This run uses the ASAP7 PDK with modified .lib files. The gates' delay, capacitance and power values were changed, so the results differ from those of the original ASAP7. The other PDK files (.lef, .gds, wire RC) are unchanged.

[config.mk]
export PLATFORM = asap7
export DESIGN_NAME = avalon_mem_arbiter_flat
export DESIGN_NICKNAME = d
export VERILOG_FILES = /design/src/rtl/avalon_mem_arbiter_if.sv /design/src/rtl/avalon_mem_arbiter.sv /design/src/flat_wrapper.sv
export SDC_FILE = /design/constraint.sdc
export NUM_CORES = 1
export LEC_CHECK = 0
export BUFFER_PORTS_ARGS = -buffer_cell BUFx2_ASAP7_75t_R
export CAP_MARGIN = 25
export CORE_UTILIZATION = 38
export CORNER = TC
export CTS_BUF_LIST = BUFx4_ASAP7_75t_R
export DETAILED_ROUTE_END_ITERATION = 7
export GPL_TIMING_DRIVEN = 0
export HOLD_SLACK_MARGIN = 10.0
export PLACE_DENSITY = 0.81
export SLEW_MARGIN = 20
export SYNTH_ARGS = -nofsm -noshare
export SYNTH_HDL_FRONTEND = slang
export SYNTH_SLANG_ARGS = --single-unit
export TC_NLDM_LIB_FILES = /design/modified/asap7sc7p5t_AO_RVT_TT_nldm_211120.lib /design/modified/asap7sc7p5t_INVBUF_RVT_TT_nldm_220122.lib /design/modified/asap7sc7p5t_OA_RVT_TT_nldm_211120.lib /design/modified/asap7sc7p5t_SIMPLE_RVT_TT_nldm_211120.lib /design/modified/asap7sc7p5t_SEQ_RVT_TT_nldm_220123.lib
[constraint.sdc]
# times in ps, capacitances in fF
create_clock -name clock -period 535 [get_ports clock]
set_input_delay 26.75 -clock clock [delete_from_list [all_inputs] [get_ports clock]]
set_output_delay 26.75 -clock clock [all_outputs]
set_load 0.5 [all_outputs]
[src/rtl/avalon_mem_arbiter_if.sv]
// Avalon-MM signal bundle shared by the requester ports and the memory port.
// The master modport drives commands; the slave modport accepts them and answers.
interface avalon_mem_arbiter_if #(
    parameter int ADDR_WIDTH = 16,
    parameter int DATA_BYTES = 2
);
    logic [ADDR_WIDTH-1:0]   address;
    logic [DATA_BYTES-1:0]   byteenable;
    logic                    read;
    logic                    write;
    logic [8*DATA_BYTES-1:0] writedata;
    logic [8*DATA_BYTES-1:0] readdata;
    logic                    waitrequest;
    logic                    readdatavalid;

    modport master (
        output address, byteenable, read, write, writedata,
        input  readdata, waitrequest, readdatavalid
    );

    modport slave (
        input  address, byteenable, read, write, writedata,
        output readdata, waitrequest, readdatavalid
    );
endinterface

[src/rtl/avalon_mem_arbiter.sv]
// Two-requester Avalon-MM arbiter: zero-latency forwarding, round-robin on ties,
// grant held across waitrequest, read responses routed back via an in-order ID FIFO.
module avalon_mem_arbiter #(
    parameter int ADDR_WIDTH  = 16,
    parameter int DATA_BYTES  = 2,
    parameter int MAX_PENDING = 4
) (
    input  logic                 clock,
    input  logic                 reset,
    avalon_mem_arbiter_if.slave  avs_a,
    avalon_mem_arbiter_if.slave  avs_b,
    avalon_mem_arbiter_if.master avm,
    output logic                 error
);
    localparam int PTR_W = $clog2(MAX_PENDING);
    localparam int CNT_W = PTR_W + 1;

    typedef enum logic {REQ_A = 1'b0, REQ_B = 1'b1} req_id_e;
    typedef enum logic [1:0] {ST_IDLE, ST_HOLD_A, ST_HOLD_B} state_e;

    state_e                     state_q, state_d;
    req_id_e                    last_q, last_d;
    logic [PTR_W-1:0]           rd_ptr_q, rd_ptr_d;
    logic [PTR_W-1:0]           wr_ptr_q, wr_ptr_d;
    logic [CNT_W-1:0]           count_q, count_d;
    logic                       error_q, error_d;
    req_id_e                    fifo_q [MAX_PENDING];

    logic                       fifo_full, fifo_empty;
    logic                       req_a, req_b, elig_a, elig_b;
    logic                       grant_valid;
    req_id_e                    grant_id;
    logic                       sel_read, sel_write;
    logic                       accept, push, pop;
    req_id_e                    head;

    // NOTE: every signal gets a default first so no path leaves it unassigned (no latches).
    always_comb begin
        fifo_full   = (count_q == CNT_W'(MAX_PENDING));
        fifo_empty  = (count_q == '0);
        req_a       = avs_a.read | avs_a.write;
        req_b       = avs_b.read | avs_b.write;
        elig_a      = req_a & (~avs_a.read | ~fifo_full);
        elig_b      = req_b & (~avs_b.read | ~fifo_full);
        grant_valid = 1'b0;
        grant_id    = REQ_A;

        if (!reset) begin
            case (state_q)
                ST_HOLD_A: begin
                    grant_valid = 1'b1;
                    grant_id    = REQ_A;
                end
                ST_HOLD_B: begin
                    grant_valid = 1'b1;
                    grant_id    = REQ_B;
                end
                default: begin
                    if (elig_a && elig_b) begin
                        grant_valid = 1'b1;
                        grant_id    = (last_q == REQ_A) ? REQ_B : REQ_A;
                    end else if (elig_a) begin
                        grant_valid = 1'b1;
                        grant_id    = REQ_A;
                    end else if (elig_b) begin
                        grant_valid = 1'b1;
                        grant_id    = REQ_B;
                    end
                end
            endcase
        end
    end

    always_comb begin
        sel_read           = (grant_id == REQ_B) ? avs_b.read : avs_a.read;
        sel_write          = (grant_id == REQ_B) ? avs_b.write : avs_a.write;
        avm.address        = (grant_id == REQ_B) ? avs_b.address : avs_a.address;
        avm.byteenable     = (grant_id == REQ_B) ? avs_b.byteenable : avs_a.byteenable;
        avm.writedata      = (grant_id == REQ_B) ? avs_b.writedata : avs_a.writedata;
        // A read+write collision forwards only the read.
        avm.read           = grant_valid & sel_read;
        avm.write          = grant_valid & sel_write & ~sel_read;

        avs_a.waitrequest  = ~(grant_valid & (grant_id == REQ_A)) | avm.waitrequest;
        avs_b.waitrequest  = ~(grant_valid & (grant_id == REQ_B)) | avm.waitrequest;

        accept             = grant_valid & ~avm.waitrequest;
        push               = accept & sel_read;
        pop                = avm.readdatavalid & ~fifo_empty;
        head               = fifo_q[rd_ptr_q];

        avs_a.readdata      = avm.readdata;
        avs_b.readdata      = avm.readdata;
        avs_a.readdatavalid = ~reset & pop & (head == REQ_A);
        avs_b.readdatavalid = ~reset & pop & (head == REQ_B);
        error               = error_q;
    end

    always_comb begin
        state_d = state_q;
        last_d  = last_q;
        if (grant_valid) begin
            if (avm.waitrequest) begin
                state_d = (grant_id == REQ_A) ? ST_HOLD_A : ST_HOLD_B;
            end else begin
                state_d = ST_IDLE;
                last_d  = grant_id;
            end
        end

        wr_ptr_d = wr_ptr_q + PTR_W'(push);
        rd_ptr_d = rd_ptr_q + PTR_W'(pop);
        count_d  = count_q + CNT_W'(push) - CNT_W'(pop);
        error_d  = error_q
                 | (avs_a.read & avs_a.write)
                 | (avs_b.read & avs_b.write)
                 | (avm.readdatavalid & fifo_empty);
    end

    // NOTE: sequential state uses non-blocking assignments so all flops update together.
    always_ff @(posedge clock) begin
        if (reset) begin
            state_q  <= ST_IDLE;
            last_q   <= REQ_B;
            rd_ptr_q <= '0;
            wr_ptr_q <= '0;
            count_q  <= '0;
            error_q  <= 1'b0;
        end else begin
            state_q  <= state_d;
            last_q   <= last_d;
            rd_ptr_q <= rd_ptr_d;
            wr_ptr_q <= wr_ptr_d;
            count_q  <= count_d;
            error_q  <= error_d;
        end
    end

    // NOTE: ID storage is not reset; entries are only read while count_q says they are valid.
    always_ff @(posedge clock) begin
        if (push) begin
            fifo_q[wr_ptr_q] <= grant_id;
        end
    end
endmodule
[src/flat_wrapper.sv]
// flat-port wrapper written by rule: the top's interface ports become plain ports
module avalon_mem_arbiter_flat 
#(
    parameter int ADDR_WIDTH  = 16,
    parameter int DATA_BYTES  = 2,
    parameter int MAX_PENDING = 4
)
  (clock, reset, error, avs_a_address, avs_a_byteenable, avs_a_read, avs_a_write, avs_a_writedata, avs_a_readdata, avs_a_waitrequest, avs_a_readdatavalid, avs_b_address, avs_b_byteenable, avs_b_read, avs_b_write, avs_b_writedata, avs_b_readdata, avs_b_waitrequest, avs_b_readdatavalid, avm_address, avm_byteenable, avm_read, avm_write, avm_writedata, avm_readdata, avm_waitrequest, avm_readdatavalid);
  avalon_mem_arbiter_if #(.ADDR_WIDTH(ADDR_WIDTH), .DATA_BYTES(DATA_BYTES)) avs_a_i ();
  avalon_mem_arbiter_if #(.ADDR_WIDTH(ADDR_WIDTH), .DATA_BYTES(DATA_BYTES)) avs_b_i ();
  avalon_mem_arbiter_if #(.ADDR_WIDTH(ADDR_WIDTH), .DATA_BYTES(DATA_BYTES)) avm_i ();
  input  logic clock;
  input  logic reset;
  output logic error;
  input wire logic [$bits(avs_a_i.address)-1:0] avs_a_address;
  input wire logic [$bits(avs_a_i.byteenable)-1:0] avs_a_byteenable;
  input wire logic [$bits(avs_a_i.read)-1:0] avs_a_read;
  input wire logic [$bits(avs_a_i.write)-1:0] avs_a_write;
  input wire logic [$bits(avs_a_i.writedata)-1:0] avs_a_writedata;
  output wire logic [$bits(avs_a_i.readdata)-1:0] avs_a_readdata;
  output wire logic [$bits(avs_a_i.waitrequest)-1:0] avs_a_waitrequest;
  output wire logic [$bits(avs_a_i.readdatavalid)-1:0] avs_a_readdatavalid;
  input wire logic [$bits(avs_b_i.address)-1:0] avs_b_address;
  input wire logic [$bits(avs_b_i.byteenable)-1:0] avs_b_byteenable;
  input wire logic [$bits(avs_b_i.read)-1:0] avs_b_read;
  input wire logic [$bits(avs_b_i.write)-1:0] avs_b_write;
  input wire logic [$bits(avs_b_i.writedata)-1:0] avs_b_writedata;
  output wire logic [$bits(avs_b_i.readdata)-1:0] avs_b_readdata;
  output wire logic [$bits(avs_b_i.waitrequest)-1:0] avs_b_waitrequest;
  output wire logic [$bits(avs_b_i.readdatavalid)-1:0] avs_b_readdatavalid;
  output wire logic [$bits(avm_i.address)-1:0] avm_address;
  output wire logic [$bits(avm_i.byteenable)-1:0] avm_byteenable;
  output wire logic [$bits(avm_i.read)-1:0] avm_read;
  output wire logic [$bits(avm_i.write)-1:0] avm_write;
  output wire logic [$bits(avm_i.writedata)-1:0] avm_writedata;
  input wire logic [$bits(avm_i.readdata)-1:0] avm_readdata;
  input wire logic [$bits(avm_i.waitrequest)-1:0] avm_waitrequest;
  input wire logic [$bits(avm_i.readdatavalid)-1:0] avm_readdatavalid;
  assign avs_a_i.address = avs_a_address;
  assign avs_a_i.byteenable = avs_a_byteenable;
  assign avs_a_i.read = avs_a_read;
  assign avs_a_i.write = avs_a_write;
  assign avs_a_i.writedata = avs_a_writedata;
  assign avs_a_readdata = avs_a_i.readdata;
  assign avs_a_waitrequest = avs_a_i.waitrequest;
  assign avs_a_readdatavalid = avs_a_i.readdatavalid;
  assign avs_b_i.address = avs_b_address;
  assign avs_b_i.byteenable = avs_b_byteenable;
  assign avs_b_i.read = avs_b_read;
  assign avs_b_i.write = avs_b_write;
  assign avs_b_i.writedata = avs_b_writedata;
  assign avs_b_readdata = avs_b_i.readdata;
  assign avs_b_waitrequest = avs_b_i.waitrequest;
  assign avs_b_readdatavalid = avs_b_i.readdatavalid;
  assign avm_address = avm_i.address;
  assign avm_byteenable = avm_i.byteenable;
  assign avm_read = avm_i.read;
  assign avm_write = avm_i.write;
  assign avm_writedata = avm_i.writedata;
  assign avm_i.readdata = avm_readdata;
  assign avm_i.waitrequest = avm_waitrequest;
  assign avm_i.readdatavalid = avm_readdatavalid;
  avalon_mem_arbiter #(.ADDR_WIDTH(ADDR_WIDTH), .DATA_BYTES(DATA_BYTES), .MAX_PENDING(MAX_PENDING)) u_core (.clock(clock), .reset(reset), .avs_a(avs_a_i), .avs_b(avs_b_i), .avm(avm_i), .error(error));
endmodule
[asap7_excerpts/config.mk]
# Some lines of asap7/config.mk
# A value set with ?= is a default, which the design's own settings replace.
export DONT_USE_CELLS          = *x1p*_ASAP7* *xp*_ASAP7*
export DONT_USE_CELLS          += SDF* ICG*
export MIN_ROUTING_LAYER       ?= M2
export MIN_CLK_ROUTING_LAYER   ?= M4
export MAX_ROUTING_LAYER       ?= M7
[asap7_excerpts/tech.lef]
# Some lines of asap7/lef/asap7_tech_1x_201209.lef
LAYER M1
  TYPE ROUTING ;
  DIRECTION VERTICAL ;
  PITCH 0.036 ;
  WIDTH 0.018 ;
END M1
LAYER M2
  TYPE ROUTING ;
  DIRECTION HORIZONTAL ;
  WIDTH 0.018 ;
  PITCH 0.045 0.036 ;
END M2
LAYER M3
  TYPE ROUTING ;
  DIRECTION VERTICAL ;
  PITCH 0.036 ;
  WIDTH 0.018 ;
END M3
LAYER M4
  TYPE ROUTING ;
  DIRECTION HORIZONTAL ;
  PITCH 0.048 ;
  WIDTH 0.024 ;
END M4
LAYER M5
  TYPE ROUTING ;
  DIRECTION VERTICAL ;
  PITCH 0.048 ;
  WIDTH 0.024 ;
END M5
LAYER M6
  TYPE ROUTING ;
  DIRECTION HORIZONTAL ;
  PITCH 0.064 ;
  WIDTH 0.032 ;
END M6
LAYER M7
  TYPE ROUTING ;
  DIRECTION VERTICAL ;
  PITCH 0.064 ;
  WIDTH 0.032 ;
  TYPE ROUTING ;
  DIRECTION VERTICAL ;
END M7
# Some lines of asap7/lef/asap7sc7p5t_28_R_1x_220121a.lef
SITE asap7sc7p5t
  CLASS CORE ;
  SIZE 0.054 BY 0.270 ;
END asap7sc7p5t
[asap7_excerpts/setRC.tcl]
# Some lines of asap7/setRC.tcl
# kohm/um and fF/um, for estimates until the routed wires are extracted.
set_layer_rc -layer M2 -resistance 4.62311E-02 -capacitance 1.84542E-01
set_layer_rc -layer M3 -resistance 3.63251E-02 -capacitance 1.53955E-01
set_layer_rc -layer M4 -resistance 2.03083E-02 -capacitance 1.89434E-01
set_layer_rc -layer M5 -resistance 1.93005E-02 -capacitance 1.71593E-01
set_layer_rc -layer M6 -resistance 1.18619E-02 -capacitance 1.76146E-01
set_layer_rc -layer M7 -resistance 1.25311E-02 -capacitance 1.47030E-01
set_wire_rc -signal -resistance 3.23151E-02 -capacitance 1.73323E-01
set_wire_rc -clock -resistance 5.13971E-02 -capacitance 1.44549E-01
[asap7_excerpts/modified/cells.lib]
/* modified .lib (not the original values) */
/* An excerpt, not the whole library; the values are the modified ones that the flow read. It holds,
   for a selection of cell families, the type with the most total area after synthesis. Some cells
   of the worst setup path after synthesis are included. Delay tables are given for some arcs of
   that path, cut to the rows and columns near its slews and loads. Where several tables fit an
   arc's edges, the slowest sets its delay; tables that set no delay on this path are left out. The
   other tables are samples, cut to their first index points. Units and nominal conditions, the same
   in each file, are given once. Everything else is left out. */
/* /design/modified/asap7sc7p5t_AO_RVT_TT_nldm_211120.lib (modified) */
library (asap7sc7p5t_AO_RVT_TT_nldm_211120) {
  delay_model : table_lookup;
  capacitive_load_unit (1,ff);
  leakage_power_unit : "1pW";
  time_unit : "1ps";
  voltage_unit : "1V";
  nom_voltage : 0.7;
  lu_table_template (delay_template_7x7_x1) {
    variable_1 : input_net_transition;
    variable_2 : total_output_net_capacitance;
  }
  cell (AO21x1_ASAP7_75t_R) {
    area : 0.08748;
    leakage_power () {
      value : 86.1464;
    }
    pin (Y) {
      direction : output;
      function : "(A1 * A2) + (B)";
      max_capacitance : 46.08;
    }
    pin (A1) {
      direction : input;
      capacitance : 0.728393;
    }
    pin (A2) {
      direction : input;
      capacitance : 0.746726;
    }
    pin (B) {
      direction : input;
      capacitance : 0.747665;
    }
  }
  cell (AO221x2_ASAP7_75t_R) {
    area : 0.16038;
    pin (Y) {
      direction : output;
      function : "(A1 * A2) + (B1 * B2) + (C)";
      max_capacitance : 92.16;
      timing () {
        related_pin : "C";
        timing_sense : positive_unate;
        timing_type : combinational;
        when : "(A1 * !A2 * !B1 * !B2)";
        cell_rise (delay_template_7x7_x1) {
          index_1 ("20, 40, 80");
          index_2 ("1.44, 2.88, 5.76");
          values ( \
            "29.5957, 33.6017, 40.6769", \
            "36.8127, 40.8666, 47.9605", \
            "47.1456, 51.4159, 58.6284" \
          );
        }
      }
    }
    pin (A1) {
      direction : input;
      capacitance : 0.617468;
    }
    pin (A2) {
      direction : input;
      capacitance : 0.572646;
    }
    pin (B1) {
      direction : input;
      capacitance : 0.678002;
    }
    pin (B2) {
      direction : input;
      capacitance : 0.634978;
    }
    pin (C) {
      direction : input;
      capacitance : 0.630481;
    }
  }
}
/* /design/modified/asap7sc7p5t_INVBUF_RVT_TT_nldm_220122.lib (modified) */
library (asap7sc7p5t_INVBUF_RVT_TT_nldm_211120) {
  lu_table_template (delay_template_7x7_x1) {
    variable_1 : input_net_transition;
    variable_2 : total_output_net_capacitance;
  }
  power_lut_template (power_template_7x7_x1) {
    variable_1 : input_transition_time;
    variable_2 : total_output_net_capacitance;
  }
  cell (BUFx2_ASAP7_75t_R) {
    area : 0.0729;
    leakage_power () {
      value : 90.0412;
    }
    pin (Y) {
      direction : output;
      function : "A";
      max_capacitance : 92.16;
      timing () {
        related_pin : "A";
        timing_sense : positive_unate;
        timing_type : combinational;
        cell_rise (delay_template_7x7_x1) {
          index_1 ("5, 10");
          index_2 ("1.44, 2.88, 5.76");
          values ( \
            "15.768, 18.8551, 24.4182", \
            "17.4231, 20.4454, 26.1104" \
          );
        }
      }
      internal_power () {
        related_pin : "A";
        rise_power (power_template_7x7_x1) {
          index_1 ("5, 10, 20");
          index_2 ("1.44, 2.88");
          values ( \
            "0.0903724, 0.0946941", \
            "0.088477, 0.0924399", \
            "0.0845317, 0.0870615" \
          );
        }
      }
    }
    pin (A) {
      direction : input;
      capacitance : 0.68922;
    }
  }
  cell (INVx1_ASAP7_75t_R) {
    area : 0.04374;
    leakage_power () {
      value : 30.6953;
    }
    pin (Y) {
      direction : output;
      function : "!A";
      max_capacitance : 46.08;
      timing () {
        related_pin : "A";
        timing_sense : negative_unate;
        timing_type : combinational;
        cell_rise (delay_template_7x7_x1) {
          index_1 ("20, 40");
          index_2 ("1.44, 2.88");
          values ( \
            "15.4213, 21.3762", \
            "20.9056, 28.5185" \
          );
        }
      }
    }
    pin (A) {
      direction : input;
      capacitance : 0.793508;
    }
  }
}
/* /design/modified/asap7sc7p5t_OA_RVT_TT_nldm_211120.lib (modified) */
library (asap7sc7p5t_OA_RVT_TT_nldm_211120) {
  lu_table_template (delay_template_7x7_x1) {
    variable_1 : input_net_transition;
    variable_2 : total_output_net_capacitance;
  }
  cell (OA31x2_ASAP7_75t_R) {
    area : 0.2187;
    leakage_power () {
      value : 76.4488;
    }
    pin (Y) {
      direction : output;
      function : "(A1 * B1) + (A2 * B1) + (A3 * B1)";
      max_capacitance : 92.16;
    }
    pin (A1) {
      direction : input;
      capacitance : 1.09338;
    }
    pin (A2) {
      direction : input;
      capacitance : 1.09903;
    }
    pin (A3) {
      direction : input;
      capacitance : 1.31891;
    }
    pin (B1) {
      direction : input;
      capacitance : 0.622232;
    }
  }
  cell (OAI21x1_ASAP7_75t_R) {
    area : 0.11664;
    pin (Y) {
      direction : output;
      function : "(!A1 * !A2) + (!B)";
      max_capacitance : 46.08;
      timing () {
        related_pin : "A1";
        timing_sense : negative_unate;
        timing_type : combinational;
        cell_fall (delay_template_7x7_x1) {
          index_1 ("20, 40, 80");
          index_2 ("1.44, 2.88");
          values ( \
            "15.077, 20.2768", \
            "18.6554, 24.7779", \
            "23.6401, 31.4294" \
          );
        }
      }
    }
    pin (A1) {
      direction : input;
      capacitance : 1.37938;
    }
    pin (A2) {
      direction : input;
      capacitance : 1.1811;
    }
    pin (B) {
      direction : input;
      capacitance : 1.55086;
    }
  }
}
/* /design/modified/asap7sc7p5t_SIMPLE_RVT_TT_nldm_211120.lib (modified) */
library (asap7sc7p5t_SIMPLE_RVT_TT_nldm_211120) {
  lu_table_template (delay_template_7x7_x1) {
    variable_1 : input_net_transition;
    variable_2 : total_output_net_capacitance;
  }
  power_lut_template (power_template_7x7_x1) {
    variable_1 : input_transition_time;
    variable_2 : total_output_net_capacitance;
  }
  cell (AND2x2_ASAP7_75t_R) {
    area : 0.08748;
    pin (Y) {
      direction : output;
      function : "(A * B)";
      max_capacitance : 92.16;
      timing () {
        related_pin : "B";
        timing_sense : positive_unate;
        timing_type : combinational;
        cell_rise (delay_template_7x7_x1) {
          index_1 ("5, 10, 20, 40, 80, 160");
          index_2 ("1.44, 2.88");
          values ( \
            "32.5708, 38.6395", \
            "35.3506, 41.4076", \
            "40.4714, 46.4838", \
            "49.0318, 55.1912", \
            "60.3545, 66.5809", \
            "75.24, 81.8089" \
          );
        }
      }
    }
    pin (A) {
      direction : input;
      capacitance : 0.584824;
    }
    pin (B) {
      direction : input;
      capacitance : 0.63685;
    }
  }
  cell (AND3x1_ASAP7_75t_R) {
    area : 0.08748;
    leakage_power () {
      value : 79.6004;
    }
    pin (Y) {
      direction : output;
      function : "(A * B * C)";
      max_capacitance : 46.08;
      internal_power () {
        related_pin : "C";
        rise_power (power_template_7x7_x1) {
          index_1 ("5, 10, 20");
          index_2 ("0.72, 1.44, 2.88");
          values ( \
            "0.0548054, 0.0571961, 0.0597656", \
            "0.0530032, 0.0552843, 0.0578692", \
            "0.0503462, 0.0524159, 0.0536999" \
          );
        }
      }
    }
    pin (A) {
      direction : input;
      capacitance : 0.713604;
    }
    pin (B) {
      direction : input;
      capacitance : 0.669148;
    }
    pin (C) {
      direction : input;
      capacitance : 0.668271;
    }
  }
  cell (FAx1_ASAP7_75t_R) {
    area : 0.20412;
    leakage_power () {
      value : 95.4851;
    }
    pin (CON) {
      direction : output;
      function : "(!A * !B) + (!A * !CI) + (!B * !CI)";
      max_capacitance : 46.08;
      timing () {
        related_pin : "CI";
        timing_sense : negative_unate;
        timing_type : combinational;
        when : "(A * !B)";
        cell_fall (delay_template_7x7_x1) {
          index_1 ("5, 10, 20");
          index_2 ("0.72, 1.44");
          values ( \
            "13.4106, 17.4712", \
            "14.9919, 19.0644", \
            "17.941, 22.0391" \
          );
        }
      }
    }
    pin (SN) {
      direction : output;
      function : "(A * B * !CI) + (A * !B * CI) + (!A * B * CI) + (!A * !B * !CI)";
      max_capacitance : 46.08;
    }
    pin (A) {
      direction : input;
      capacitance : 1.77215;
    }
    pin (B) {
      direction : input;
      capacitance : 1.93681;
    }
    pin (CI) {
      direction : input;
      capacitance : 1.44963;
    }
  }
  cell (NAND2x1_ASAP7_75t_R) {
    area : 0.08748;
    leakage_power () {
      value : 39.2313;
    }
    pin (Y) {
      direction : output;
      function : "(!A) + (!B)";
      max_capacitance : 46.08;
      timing () {
        related_pin : "A";
        timing_sense : negative_unate;
        timing_type : combinational;
        cell_rise (delay_template_7x7_x1) {
          index_1 ("5, 10, 20");
          index_2 ("0.72, 1.44");
          values ( \
            "12.0374, 15.4759", \
            "14.0273, 17.5786", \
            "18.2708, 21.7552" \
          );
        }
      }
    }
    pin (A) {
      direction : input;
      capacitance : 1.15851;
    }
    pin (B) {
      direction : input;
      capacitance : 1.15869;
    }
  }
  cell (NOR3x1_ASAP7_75t_R) {
    area : 0.16038;
    leakage_power () {
      value : 37.4744;
    }
    pin (Y) {
      direction : output;
      function : "(!A * !B * !C)";
      max_capacitance : 46.08;
      timing () {
        related_pin : "A";
        timing_sense : negative_unate;
        timing_type : combinational;
        cell_rise (delay_template_7x7_x1) {
          index_1 ("5, 10, 20");
          index_2 ("0.72, 1.44, 2.88");
          values ( \
            "12.6454, 16.7685, 24.7775", \
            "14.5039, 18.7414, 26.6909", \
            "17.8115, 22.6846, 30.668" \
          );
        }
      }
    }
    pin (A) {
      direction : input;
      capacitance : 1.39479;
    }
    pin (B) {
      direction : input;
      capacitance : 1.3549;
    }
    pin (C) {
      direction : input;
      capacitance : 1.30931;
    }
  }
  cell (OR3x1_ASAP7_75t_R) {
    area : 0.08748;
    leakage_power () {
      value : 44.4539;
    }
    pin (Y) {
      direction : output;
      function : "(A) + (B) + (C)";
      max_capacitance : 46.08;
      timing () {
        related_pin : "A";
        timing_sense : positive_unate;
        timing_type : combinational;
        cell_rise (delay_template_7x7_x1) {
          index_1 ("5, 10, 20");
          index_2 ("0.72, 1.44, 2.88");
          values ( \
            "18.4935, 22.7473, 30.8312", \
            "20.8228, 25.0685, 33.1651", \
            "24.819, 29.075, 37.1806" \
          );
        }
      }
    }
    pin (A) {
      direction : input;
      capacitance : 0.550103;
    }
    pin (B) {
      direction : input;
      capacitance : 0.514348;
    }
    pin (C) {
      direction : input;
      capacitance : 0.514614;
    }
  }
  cell (XNOR2x2_ASAP7_75t_R) {
    area : 0.16038;
    leakage_power () {
      value : 153.749;
    }
    pin (Y) {
      direction : output;
      function : "(A * B) + (!A * !B)";
      max_capacitance : 92.16;
      timing () {
        related_pin : "B";
        timing_sense : negative_unate;
        timing_type : combinational;
        when : "!A";
        cell_rise (delay_template_7x7_x1) {
          index_1 ("10, 20, 40");
          index_2 ("1.44, 2.88");
          values ( \
            "42.8219, 47.5456", \
            "47.12, 51.8795", \
            "54.2434, 58.9985" \
          );
        }
      }
    }
    pin (A) {
      direction : input;
      capacitance : 1.16719;
    }
    pin (B) {
      direction : input;
      capacitance : 1.12842;
    }
  }
}
/* /design/modified/asap7sc7p5t_SEQ_RVT_TT_nldm_220123.lib (modified) */
library (asap7sc7p5t_SEQ_RVT_TT_nldm_220123) {
  lu_table_template (delay_template_7x7) {
    variable_1 : input_net_transition;
    variable_2 : total_output_net_capacitance;
  }
  power_lut_template (passive_power_template_7x1) {
    variable_1 : input_transition_time;
  }
  cell (DFFHQNx1_ASAP7_75t_R) {
    area : 0.2916;
    leakage_power () {
      value : 112.571;
    }
    pin (QN) {
      direction : output;
      function : "IQN";
      max_capacitance : 46.08;
      timing () {
        related_pin : "CLK";
        timing_sense : non_unate;
        timing_type : rising_edge;
        cell_rise (delay_template_7x7) {
          index_1 ("5, 10");
          index_2 ("5.76, 11.52");
          values ( \
            "99.2834, 131.427", \
            "101.638, 133.781" \
          );
        }
      }
    }
    pin (CLK) {
      direction : input;
      capacitance : 0.479483;
      internal_power () {
        when : "(!D * !QN)";
        fall_power (passive_power_template_7x1) {
          index_1 ("5, 10, 20");
          values ( \
            "0.292657, 0.290907, 0.287898" \
          );
        }
      }
    }
    pin (D) {
      direction : input;
      capacitance : 0.56441;
    }
    ff (IQN,IQNN) {
      clocked_on : "CLK";
      next_state : "!D";
    }
  }
}
# results with the modified .lib
# The excerpt's cells in the synthesized netlist
[synth_cell_usage] cell="DFFHQNx1" count=15 total_area_um2=4.374
[synth_cell_usage] cell="AND3x1" count=40 total_area_um2=3.499
[synth_cell_usage] cell="BUFx2" count=44 total_area_um2=3.208
[synth_cell_usage] cell="AO21x1" count=36 total_area_um2=3.149
[synth_cell_usage] cell="INVx1" count=20 total_area_um2=0.875
[synth_cell_usage] cell="OA31x2" count=4 total_area_um2=0.875
[synth_cell_usage] cell="NAND2x1" count=9 total_area_um2=0.787
[synth_cell_usage] cell="OR3x1" count=8 total_area_um2=0.700
[synth_cell_usage] cell="XNOR2x2" count=4 total_area_um2=0.642
[synth_cell_usage] cell="AO221x2" count=3 total_area_um2=0.481
[synth_cell_usage] cell="NOR3x1" count=3 total_area_um2=0.481
[synth_cell_usage] cell="AND2x2" count=5 total_area_um2=0.437
[synth_cell_usage] cell="OAI21x1" count=2 total_area_um2=0.233
[synth_cell_usage] cell="FAx1" count=1 total_area_um2=0.204
[synth_cell_usage] cell="types not in the excerpt (17)" count=44 total_area_um2=4.943
[synth_cell_usage] cell="total" count=238 total_area_um2=24.888

# Worst setup path after synthesis, arc by arc
# OpenSTA, ideal clock, no wires.
[synth_launch] path_type="register to register" launch_clk_at_ps=0.0
[synth_path_arcs] cell="DFFHQNx1" pins="CLK->QN" edges="rise->rise" in_slew_ps=0.0 fanout=4 load_fF=5.95 arc_delay_ps=98.0
[synth_path_arcs] cell="AND2x2" pins="B->Y" edges="rise->rise" in_slew_ps=84.8 fanout=2 load_fF=1.38 arc_delay_ps=61.0
[synth_path_arcs] cell="AND3x2" pins="C->Y" edges="rise->rise" in_slew_ps=23.2 fanout=3 load_fF=2.38 arc_delay_ps=58.0
[synth_path_arcs] cell="AO221x2" pins="C->Y" edges="rise->rise" in_slew_ps=31.8 fanout=4 load_fF=3.22 arc_delay_ps=38.7
[synth_path_arcs] cell="AND4x2" pins="B->Y" edges="rise->rise" in_slew_ps=26.3 fanout=3 load_fF=2.39 arc_delay_ps=70.8
[synth_path_arcs] cell="OAI21x1" pins="A1->Y" edges="rise->fall" in_slew_ps=36.2 fanout=2 load_fF=1.45 arc_delay_ps=18.0
[synth_path_arcs] cell="INVx1" pins="A->Y" edges="fall->rise" in_slew_ps=26.3 fanout=1 load_fF=1.45 arc_delay_ps=17.2
[synth_path_arcs] cell="FAx1" pins="CI->CON" edges="rise->fall" in_slew_ps=19.8 fanout=1 load_fF=1.00 arc_delay_ps=19.5
[synth_path_arcs] cell="XNOR2x2" pins="B->Y" edges="fall->fall" in_slew_ps=35.4 fanout=1 load_fF=1.00 arc_delay_ps=46.5
[synth_path_arcs] cell="XNOR2x2" pins="B->Y" edges="fall->rise" in_slew_ps=16.7 fanout=1 load_fF=0.64 arc_delay_ps=43.0
[synth_path_arcs] cell="AND2x2" pins="B->Y" edges="rise->rise" in_slew_ps=15.4 fanout=1 load_fF=0.56 arc_delay_ps=34.4
[synth_capture] arrival_ps=505.1 required_ps=506.5 slack_ps=1.3

# results with the modified .lib
==> impl_metrics.tcl <==
set metrics [dict create \
    cts_tree "done" \
    vias 2837 \
    critPathCaptureType "register" \
    dr_wl_m4_um 110 \
    slew-limit-headroom_pct 72.73 \
    syn2layout_area_growth_pct 54.36 \
    start_util_pct 39.50 \
    seq_area_frac_synth_pct 17.57 \
    synthArstFlopShare_pct 0 \
    gp_congestion 0.5679 \
    cts_made_buffers 3 \
    r2r_cells 11 \
    clk_pin_slew_worst_paths_ps 18 \
    synth_nets 331 \
    grt_pass1_wl_mm 1.199 \
    first_pass_iters 2 \
    crit_type "register to register" \
    arrival_ps 563 \
    grtUsageTotal_pct 8.989 \
    area.sequential_um2 4.403 \
    drive_above_1_share_pct 62.97 \
    grt.overflow.total 0 \
    wire_per_inst_um 1.743 \
    drc 0 \
    rows 29 \
    cts-root-buf "BUFx4" \
    cpMostUsedCell "XNOR2x2" \
    synth_warnings 1 \
    netlist_area_um2 24.89 \
    fillerInstances 371 \
    synth_cell_types 31 \
    synth_seq_cells 15 \
    wl_m2_um 241 \
    ff2ff_setup_slack_ps 14 \
    synth_top_area_share_pct 17.57 \
    m3_length_um 341 \
    grt_start_max_net_pins 11 \
    cellPowerDensity_nw_per_um2 4395 \
    die_h_um 10.09 \
    slew_violations 0 \
    antenna_cells 0 \
    syn_inst 238 \
    multi_input_area_um2 16.17 \
    h-tree-depth 1 \
    hold-path-endpoint "u_core.count_q[1]" \
    yosysTopAreaCell "DFFHQNx1" \
    cp_cell_sequence "BUFx3 > NAND2x2 > OA31x2 > AO221x2 > AND4x2 > OAI21x1 > INVx1 > FAx1 > XNOR2x2 > XNOR2x2 > AND2x2" \
    io_pins 165 \
    hpwl_um 663.4 \
    leakage_nw 21.03 \
    drv_cap 0 \
    viasPerCell 6.235 \
    cp_max_fo 6 \
    first_iter_violations 58 \
    totalWireLength_um 793 \
    clockBufferDepth 2 \
    worstMarginPinSlew_ps 87.26 \
    worstSetupStartpointType "register" \
    hold_ws_ps 25.20 \
    period_needed_ps 521.1 \
    holdCritStartpoint "reset" \
    syn_area_per_cell_um2 0.1046 \
    finalNonFillerCells 455 \
    r2r-end "u_core.count_q[2]" \
    holdCritPathClass "input pin to register" \
    core_area_um2 63.00 \
    cp.required_ps 577 \
    chipWidth_um 10.09 \
    synth.most_common_cell "BUFx2" \
    cpMaxStageDelayCell "DFFHQNx2" \
    rsz0062_at_grt "no" \
    cts_num_sinks 15 \
    dieArea_um2 101.8 \
    synth_flop_cell "DFFHQNx1" \
    status "finished, final reports clean" \
    ir_worst_vdd_v 0.001174 \
    clk_latency_ps 47 \
    hold_violations 0 \
    grt_pass1_vias 2741 \
    critPathMaxStageDelay_ps 94 \
    timing.final.ws_setup_ps 13.90 \
    synth.top_cells.by_count "BUFx2 (44), AND3x1 (40), AO21x1 (36)" \
    ant_nets 0 \
    max_clock_freq_mhz 1919 \
    yosys-top-cells-area "DFFHQNx1 (18%), AND3x1 (14%), BUFx2 (13%)" \
    place_ws_ps -16.78 \
    setup_viol 0 \
    io_buffers 148 \
    finalNetCount 491 \
    dp.cells 444 \
    finalCritPeriodShare_pct 97.40 \
    fin_worst_skew_ps 2.443 \
    timing.rr.start "u_core.count_q[1]" \
    holdPathStages 3 \
]
==> per-layer routing <==
layer | vias to the layer above | GRT usage, %
M7 | - | 0
M6 | 2 | 0
M5 | 2 | 5.241
M4 | 105 | 4.339
M3 | 241 | 17.17
M2 | 1367 | 17.51
M1 | 1120 | -
==> worst max path at each step <==
stage	startpoint	endpoint	slack, ps	cells after the start
final	u_core.count_q[1]	u_core.count_q[2]	14	11
after global placement	u_core.count_q[1]	u_core.count_q[2]	-13	10
after global routing	u_core.count_q[1]	u_core.count_q[2]	3	11
after CTS	u_core.count_q[1]	u_core.count_q[2]	1	10
after floorplan	u_core.count_q[1]	u_core.count_q[2]	1	10
after detailed placement	u_core.count_q[1]	u_core.count_q[2]	-17	10
==> repair_timing <==
item / in CTS / in global routing
setup endpoints to repair: 1 / 1
pin swaps: 1 / 0
hold buffers: 0 / 0
resized for setup: 2 / 0
setup buffers: 1 / 6
==> worst max-delay path: cells and delay by family (launching register included) <==
kind | cells | cell delay, ps
AND/OR/NAND/NOR | 3 | 126
AO/OA/AOI/OAI | 3 | 123
XOR/XNOR | 2 | 104
flip-flops | 1 | 94
buffers and inverters | 2 | 46
adder cells (fa/ha/maj) | 1 | 21
==> area by class of cell <==
type | count | area share, %
Tap cell | 58 | 4.402
Sequential cell | 15 | 11.46
Timing Repair Buffer | 155 | 29.68
Buffer | 47 | 9.032
Inverter | 20 | 2.277
Clock buffer | 4 | 1.063
Multi-Input combinational cell | 156 | 42.09
==> cell families after synthesis <==
logic type / synth area share (%)
fa+ha+maj: 1.347
simple gates: 33.10
flops: 17.57
compound gates: 27.94
buf+inv: 17.46
xor+xnor: 2.578
==> cell usage in the layout (no fill, tap or decap) <==
master	n
BUFx2	192
AND3x1	40
AO21x1	36
INVx1	20
DFFHQNx1	13
BUFx3	10
NAND2x1	9
OR3x1	8
OA211x2	6
OA21x2	6
AND2x2	5
AND4x2	5
OA31x2	4
NOR2x1	4
XNOR2x2	4
BUFx4	4
OR2x2	3
AO221x2	3
NOR3x1	3
AOI21x1	3
OR4x1	3
AND3x2	2
OAI21x1	2
AOI211x1	2
DFFHQNx2	2
NAND2x2	1
AOI221x1	1
MAJx2	1
AND2x4	1
AND4x1	1
AND5x1	1
OR2x4	1
FAx1	1
==> metrics by stage <==
step | total power (W) | util [%] | TNS [ps] | area, um2
5_1_grt | 0.0001770 | 60.98 | 0 | 38.42
6_report | 0.0001688 | 60.98 | 0 | 38.42
3_5_place_dp | 0.0001450 | 59.32 | -16.78 | 37.37
3_3_place_gp | 0.0001435 | 59.32 | -12.94 | 37.37
2_1_floorplan | 0.0001141 | - | 0 | 24.89
4_1_cts | 0.0001641 | 60.15 | 0 | 37.89
==> state kept, by name (all words and copies together) (netlist names) <==
signal,count
u_core.fifo_q,4
u_core.state_q,2
u_core.error,1
u_core.count_q,3
u_core.wr_ptr_q,2
u_core.last_q,1
u_core.rd_ptr_q,2
==> power by group <==
| group | total (W) | leakage (nW) | switching, W | internal, W |
|---|---|---|---|---|
| Combinational | 0.000118 | 19.0 | 0.0000655 | 0.0000530 |
| Sequential | 0.0000320 | 1.69 | 0.00000833 | 0.0000236 |
| Clock | 0.0000184 | 0.315 | 0.0000114 | 0.00000699 |
| Total | 0.000169 | 21.0 | 0.0000852 | 0.0000836 |
Note: power is estimated with default switching activity, not from simulation.
